## src/rtl/hdr_tonemap.sv

```systemverilog
// hdr_tonemap: maps Q4.4 log-radiance pixels through per-channel (min, gain)
// registers into RGB565. Frame statistics gathered on the fly drive a
// 12-cycle restoring division that refreshes min/gain between frames.
module hdr_tonemap (
  input  logic       clk,
  input  logic       rst,
  input  logic [7:0] lE_red,
  input  logic [7:0] lE_green,
  input  logic [7:0] lE_blue,
  input  logic       lE_valid,
  input  logic       frame_end,
  input  logic       clr_flags,
  input  logic       pix_ready,
  output logic [4:0] pix_red,
  output logic [5:0] pix_green,
  output logic [4:0] pix_blue,
  output logic       pix_valid,
  output logic       busy,
  output logic       overflow,
  output logic       frame_overrun
);
  typedef enum logic [1:0] {IDLE = 2'd0, CALC = 2'd1, LOAD = 2'd2} state_t;

  // 255 in Q8.4 terms: full-scale output range that gain stretches range_c onto
  localparam logic [11:0] DIVIDEND = 12'd4080;
  localparam logic [11:0] UNITY    = 12'd16;

  logic [7:0]  le_s [3];
  state_t      state_q, state_d;
  logic [3:0]  step_q, step_d;
  logic [7:0]  min_q [3], min_d [3], nmin_q [3], nmin_d [3];
  logic [7:0]  range_q [3], range_d [3], rem_q [3], rem_d [3];
  logic [7:0]  fmin_q [3], fmin_d [3], fmax_q [3], fmax_d [3];
  logic [11:0] gain_q [3], gain_d [3], quo_q [3], quo_d [3];
  logic [7:0]  d1_q [3], d1_d [3], m2_q [3], m2_d [3];
  logic [11:0] g1_q [3], g1_d [3];
  logic        v1_q, v1_d, v2_q, v2_d;
  logic [15:0] fifo_q [4], fifo_d [4];
  logic [1:0]  wp_q, wp_d, rp_q, rp_d;
  logic [2:0]  fcnt_q, fcnt_d;
  logic        overflow_q, overflow_d, overrun_q, overrun_d;
  logic [7:0]  cmin_s [3], cmax_s [3];
  logic [19:0] prod_s [3];
  logic [8:0]  trial_s [3], diff_s [3];
  logic [11:0] div_sh_s;
  logic        start_s, latch_s, rd_s, wr_s, drop_s;

  assign le_s[0] = lE_red;
  assign le_s[1] = lE_green;
  assign le_s[2] = lE_blue;
  assign start_s = lE_valid & frame_end;

  assign pix_red       = fifo_q[rp_q][15:11];
  assign pix_green     = fifo_q[rp_q][10:5];
  assign pix_blue      = fifo_q[rp_q][4:0];
  assign pix_valid     = (fcnt_q != 3'd0);
  assign busy          = (state_q == CALC);
  assign overflow      = overflow_q;
  assign frame_overrun = overrun_q;

  // Pixel path: subtract/clamp with a gain snapshot, then multiply/saturate
  always_comb begin
    v1_d = lE_valid;
    v2_d = v1_q;
    for (int c = 0; c < 3; c++) begin
      d1_d[c]   = (le_s[c] > min_q[c]) ? (le_s[c] - min_q[c]) : 8'd0;
      g1_d[c]   = gain_q[c];
      prod_s[c] = {12'd0, d1_q[c]} * {8'd0, g1_q[c]};
      m2_d[c]   = (prod_s[c][19:12] != 8'd0) ? 8'hFF : prod_s[c][11:4];
    end
  end

  // Output FIFO: a write at full only lands when a read frees the slot that edge
  always_comb begin
    fifo_d = fifo_q;
    rd_s   = (fcnt_q != 3'd0) && pix_ready;
    wr_s   = v2_q && ((fcnt_q != 3'd4) || rd_s);
    drop_s = v2_q && !wr_s;
    if (wr_s) begin
      fifo_d[wp_q] = {m2_q[0][7:3], m2_q[1][7:2], m2_q[2][7:3]};
    end else begin
      fifo_d[wp_q] = fifo_q[wp_q];
    end
    wp_d   = wp_q + {1'b0, wr_s};
    rp_d   = rp_q + {1'b0, rd_s};
    fcnt_d = fcnt_q + {2'b00, wr_s} - {2'b00, rd_s};
  end

  // Frame min/max trackers, including the frame_end pixel in the latched stats
  always_comb begin
    for (int c = 0; c < 3; c++) begin
      cmin_s[c] = (le_s[c] < fmin_q[c]) ? le_s[c] : fmin_q[c];
      cmax_s[c] = (le_s[c] > fmax_q[c]) ? le_s[c] : fmax_q[c];
      if (start_s) begin
        fmin_d[c] = 8'hFF;
        fmax_d[c] = 8'h00;
      end else if (lE_valid) begin
        fmin_d[c] = cmin_s[c];
        fmax_d[c] = cmax_s[c];
      end else begin
        fmin_d[c] = fmin_q[c];
        fmax_d[c] = fmax_q[c];
      end
    end
  end

  // Restoring divider step: next dividend bit shifted into the partial remainder
  always_comb begin
    div_sh_s = DIVIDEND << step_q;
    for (int c = 0; c < 3; c++) begin
      trial_s[c] = {rem_q[c], div_sh_s[11]};
      diff_s[c]  = trial_s[c] - {1'b0, range_q[c]};
    end
  end

  // Gain FSM; a frame_end on the LOAD edge starts the next calculation directly
  always_comb begin
    state_d = state_q;
    step_d  = step_q;
    latch_s = 1'b0;
    min_d   = min_q;
    gain_d  = gain_q;
    nmin_d  = nmin_q;
    range_d = range_q;
    rem_d   = rem_q;
    quo_d   = quo_q;
    case (state_q)
      IDLE: latch_s = start_s;
      CALC: begin
        for (int c = 0; c < 3; c++) begin
          if (trial_s[c] >= {1'b0, range_q[c]}) begin
            rem_d[c] = diff_s[c][7:0];
            quo_d[c] = {quo_q[c][10:0], 1'b1};
          end else begin
            rem_d[c] = trial_s[c][7:0];
            quo_d[c] = {quo_q[c][10:0], 1'b0};
          end
        end
        step_d  = step_q + 4'd1;
        state_d = (step_q == 4'd11) ? LOAD : CALC;
      end
      LOAD: begin
        for (int c = 0; c < 3; c++) begin
          min_d[c]  = nmin_q[c];
          gain_d[c] = (range_q[c] == 8'd0) ? UNITY : quo_q[c];
        end
        state_d = IDLE;
        latch_s = start_s;
      end
      default: state_d = IDLE;
    endcase
    state_d = latch_s ? CALC : state_d;
    step_d  = latch_s ? 4'd0 : step_d;
    for (int c = 0; c < 3; c++) begin
      range_d[c] = latch_s ? (cmax_s[c] - cmin_s[c]) : range_d[c];
      nmin_d[c]  = latch_s ? cmin_s[c] : nmin_d[c];
      rem_d[c]   = latch_s ? 8'd0 : rem_d[c];
      quo_d[c]   = latch_s ? 12'd0 : quo_d[c];
    end
  end

  // Sticky flags; a set event on the same edge as clr_flags wins
  always_comb begin
    overflow_d = drop_s ? 1'b1 : (clr_flags ? 1'b0 : overflow_q);
    overrun_d  = (start_s && (state_q == CALC)) ? 1'b1 : (clr_flags ? 1'b0 : overrun_q);
  end

  // State registers; reset restores identity mapping and empties the pipe
  always_ff @(posedge clk or posedge rst) begin
    if (rst) begin
      state_q    <= IDLE;
      step_q     <= 4'd0;
      v1_q       <= 1'b0;
      v2_q       <= 1'b0;
      wp_q       <= 2'd0;
      rp_q       <= 2'd0;
      fcnt_q     <= 3'd0;
      overflow_q <= 1'b0;
      overrun_q  <= 1'b0;
      for (int c = 0; c < 3; c++) begin
        min_q[c]   <= 8'd0;
        gain_q[c]  <= UNITY;
        nmin_q[c]  <= 8'd0;
        range_q[c] <= 8'd0;
        rem_q[c]   <= 8'd0;
        quo_q[c]   <= 12'd0;
        fmin_q[c]  <= 8'hFF;
        fmax_q[c]  <= 8'h00;
        d1_q[c]    <= 8'd0;
        g1_q[c]    <= UNITY;
        m2_q[c]    <= 8'd0;
      end
      for (int i = 0; i < 4; i++) begin
        fifo_q[i] <= 16'd0;
      end
    end else begin
      state_q    <= state_d;
      step_q     <= step_d;
      v1_q       <= v1_d;
      v2_q       <= v2_d;
      wp_q       <= wp_d;
      rp_q       <= rp_d;
      fcnt_q     <= fcnt_d;
      overflow_q <= overflow_d;
      overrun_q  <= overrun_d;
      min_q      <= min_d;
      gain_q     <= gain_d;
      nmin_q     <= nmin_d;
      range_q    <= range_d;
      rem_q      <= rem_d;
      quo_q      <= quo_d;
      fmin_q     <= fmin_d;
      fmax_q     <= fmax_d;
      d1_q       <= d1_d;
      g1_q       <= g1_d;
      m2_q       <= m2_d;
      fifo_q     <= fifo_d;
    end
  end
endmodule

```

## config.mk

```make
export PLATFORM = ihp-sg13g2
export DESIGN_NAME = hdr_tonemap
export DESIGN_NICKNAME = d
export VERILOG_FILES = /design/src/rtl/hdr_tonemap.sv
export SDC_FILE = /design/constraint.sdc
export NUM_CORES = 2
export LEC_CHECK = 0
export ABC_AREA = 1
export BUFFER_PORTS_ARGS = -buffer_cell sg13g2_buf_4
export CAP_MARGIN = 5
export CORE_MARGIN = 25
export CORE_UTILIZATION = 55
export DETAILED_ROUTE_END_ITERATION = 12
export PLACE_DENSITY = 0.81
export SETUP_SLACK_MARGIN = 0.3
export SLEW_MARGIN = 20
export SYNTH_ARGS = -nofsm -noshare
export SYNTH_HDL_FRONTEND = slang
export SYNTH_SLANG_ARGS = --single-unit
```

## constraint.sdc

```tcl
create_clock -name clk -period 9.05 [get_ports clk]
set_clock_uncertainty 0.15 [all_clocks]
set_input_delay 0.905 -clock clk [delete_from_list [all_inputs] [get_ports clk]]
set_output_delay 0.905 -clock clk [all_outputs]
set_load 0.02 [all_outputs]
```

==> summary.txt <==
Outcome
  • Status: complete, no violations

Logic synthesis
  • Share of the synthesized area in the top cell type: 37.0%
  • Post-synthesis cell count: 3826
  • Synthesized net count: 3856
  • Top cells by area, synth: dfrbpq_1 (37%), nand2_1 (9.6%), xnor2_1 (8.3%)
  • Syn avg cell area: 12.9 um^2
  • Sequential fraction of the synthesis area: between 30% and 40%
  • Area of the mapped netlist: 49300 um^2
  • Seq cells post-synth: around 370
  • Cell taking the most area after synthesis: dfrbpq_1
  • Synth Warn #: 1
  • Yosys cell types: 35

Die
  • # Taps: 0
  • Die X: 350 um
  • CORE AREA: 88200 um^2
  • Die height: ~350 um
  • Starting Density: 56.0%
  • Num rows: 78
  • Ports: 50
  • Die area: 122000 um^2

STA
  • Final setup viols: 0
  • Slew of the pin with the lowest slew margin: 372 ps
  • Slew HR: between 80% and 90%
  • Fin crit share: 36.3%
  • RSZ-0062 raised after global routing: false
  • Max-fanout violation count: 0
  • Fin Setup TNS: 0 ps
  • Max Clk Rate: 0.304 GHz
  • Minimum clock period: 3290 ps
  • Max-slew violation count: 0
  • Fin. Hold Viols: 0

Worst setup path
  • Critical Path Source: d1_q[6]
  • CP endpoint kind: flip-flop
  • Crit Reg-Reg Endpoint: m2_q[7]
  • Critical path peak fanout: 8
  • Worst EP required: 9040 ps
  • Flop-to-flop setup slack: between 5000 and 6000 ps
  • Max incr delay on CP: 280 ps
  • R2R depth: 25
  • Start of the worst register-to-register path: d1_q[6]
  • CP Launch Type: flip-flop
  • CP dominant cell by count: nand2_2
  • Crit path DAT: 3280 ps
  • Setup Crit Path Kind: flip-flop to flip-flop
  • Slowest CP cell: xor2_1

Final layout
  • Final cell count without fillers: between 3000 and 4000
  • Commonest non-fill, non-tap cell in the layout: nand2_1
  • Area grow syn2layout: 5.17%
  • N_diodes: 0
  • Most frequent cells in the layout: nand2_1 (650), inv_1 (418), nor2_1 (391)
  • Fin nets: 3921
  • Share of layout cells above drive strength 1: 5.47%

Global route
  • Metal4 GRT Util: 0.0104%
  • Largest net degree at the start of global routing: 9
  • Vias in the first global route: around 22000
  • Grt Metal2 use: 20.3%
  • Initial antenna violation count: 0
  • Total congestion overflow: 0
  • GRT Util Overall: 8.32%
  • First-pass GRT wire length: 130000 um
  • GR peak layer: Metal2
  • Metal3 Use GR: 13.6%

Power
  • Maximum VDD drop: 0.00409 V
  • Cell Pwr Density: approximately 170 nW/um^2
  • P_leak: 2540 nW

Clock network
  • Hold buffers post-CTS: 0
  • CTS-repair resized insts: 0
  • Num CTS Buffers: 56
  • CTS clk-pin slew, worst paths: 20 ps
  • Htree depth: 3
  • CTS tree: built
  • CTS root buf: buf_16
  • CTS Sinks: 373
  • Clk Latency, worst-skew pair: 280 ps
  • Clk buf depth: 3
  • Post-CTS setup repair buffer count: 0

Detailed routing
  • Total number of vias: 22800
  • Drt initial violations: 1177
  • Routed Antenna Nets: 0
  • Residual DRC: 0
  • Avg WL per Cell: 20.1 um
  • Drt first pass iters: 7
  • Routed vias/inst: approximately 6
  • Final WL: 78300 um

Worst hold path
  • Hold Path Class: flip-flop to flip-flop
  • Hold EP: g1_q[35]
  • Startpoint of the worst hold path: g1_d[35]
  • Worst Hold Path Cells: 0

Placed design
  • Post-DP HPWL: 62700 um
  • Port buffer count: just under 50
  • Final GP Congestion: 0.482
  • Placed insts: 3833

Job
  • Max-cap violations: 0
## cells in the mapped netlist
cell      number
nor3_1        30
a21oi_2       10
nor4_1         5
inv_2          5
nand2b_1      54
nand2b_2       4
nand3_1      157
nand2_2       80
inv_4          1
xor2_1       174
and3_1         1
inv_8          1
buf_1        198
nor4_2         1
a221oi_1       2
buf_2         13
nand3b_1       3
and2_1        25
o21ai_1      338
dfrbpq_1     373
buf_8         14
a22oi_1       87
nand4_1        9
nor2_1       391
nor2b_1       88
or2_1          8
mux2_1         2
nor2_2         4
inv_1        418
nand2_1      650
xnor2_1      283
buf_16         2
a21o_1        46
a21oi_1      330
buf_4         19
## layer usage
layer / wire, um / part of all wire [%]
Metal2: 41600 / 53
Metal3: 34500 / 44
Metal4: 2150 / 2.8
Metal5: 37 / 0.047
## worst max-delay path by stage
stage          depth (start not counted)           to  slack, ps
2_1_floorplan                          1      d1_q[0]       1510
3_3_place_gp                          21  range_q[15]       5700
3_5_place_dp                          21  range_q[15]       5690
4_1_cts                               29      m2_q[4]       5680
5_1_grt                               31      m2_q[7]       5360
6_report                              25      m2_q[7]       5760
## cells by family after synthesis
logic type,count (synthesis),share of synthesized area (%)
flops,373,37.0
xor+xnor,457,13.4
compound gates,813,15.7
simple gates,1510,24.4
buf+inv,671,9.31
mux,2,0.0736
## final cells by class
cell class	instances	area, um^2
Multi-Input combinational cell	2782	26500
Timing Repair Buffer	253	2190
Sequential cell	373	18300
Clock buffer	58	2610
Inverter	425	2340
Fill cell	4813	36300
## where the power goes
| part | switching (mW) | internal, mW | total [mW] |
|---|---|---|---|
| clock network | 0.464 | 0.923 | 1.39 |
| logic | 2.11 | 1.55 | 3.66 |
| registers | 0.361 | 3.18 | 3.54 |
## critical path, delay by kind of cell, from the launching register on
family                    cells  cell delay (ps)
buffers and inverters         2              220
and+or+nand+nor              11              760
xor gates and xnor gates      9             1530
AOI/OAI and AO/OA             3              240
DFF                           1              250
## per-stage QoR
step / power, mW / hold WS [ps] / utilization (%) / area, um^2 / setup WS [ps]
after floorplan: 6.62 / 33.6 / - / 49300 / 1510
after global placement: 7.08 / 44.2 / 55.9 / 49300 / 5700
after detailed placement: 7.21 / 44.8 / 55.9 / 49300 / 5690
after CTS: 8.61 / 47.7 / 58.8 / 51900 / 5680
after global routing: 9.17 / 52.1 / 58.8 / 51900 / 5360
final: 8.59 / 50.8 / 58.8 / 51900 / 5760
## state kept, by name, summed over array words and instances (netlist names), 16 cells and up
signal   cells
d1_q        24
fifo_q      64
fmax_q      24
fmin_q      24
g1_d        36
g1_q        36
m2_q        16
min_q       24
nmin_q      24
quo_q       36
range_q     24
rem_q       24
No activity file was read; power rests on OpenSTA's default activity.
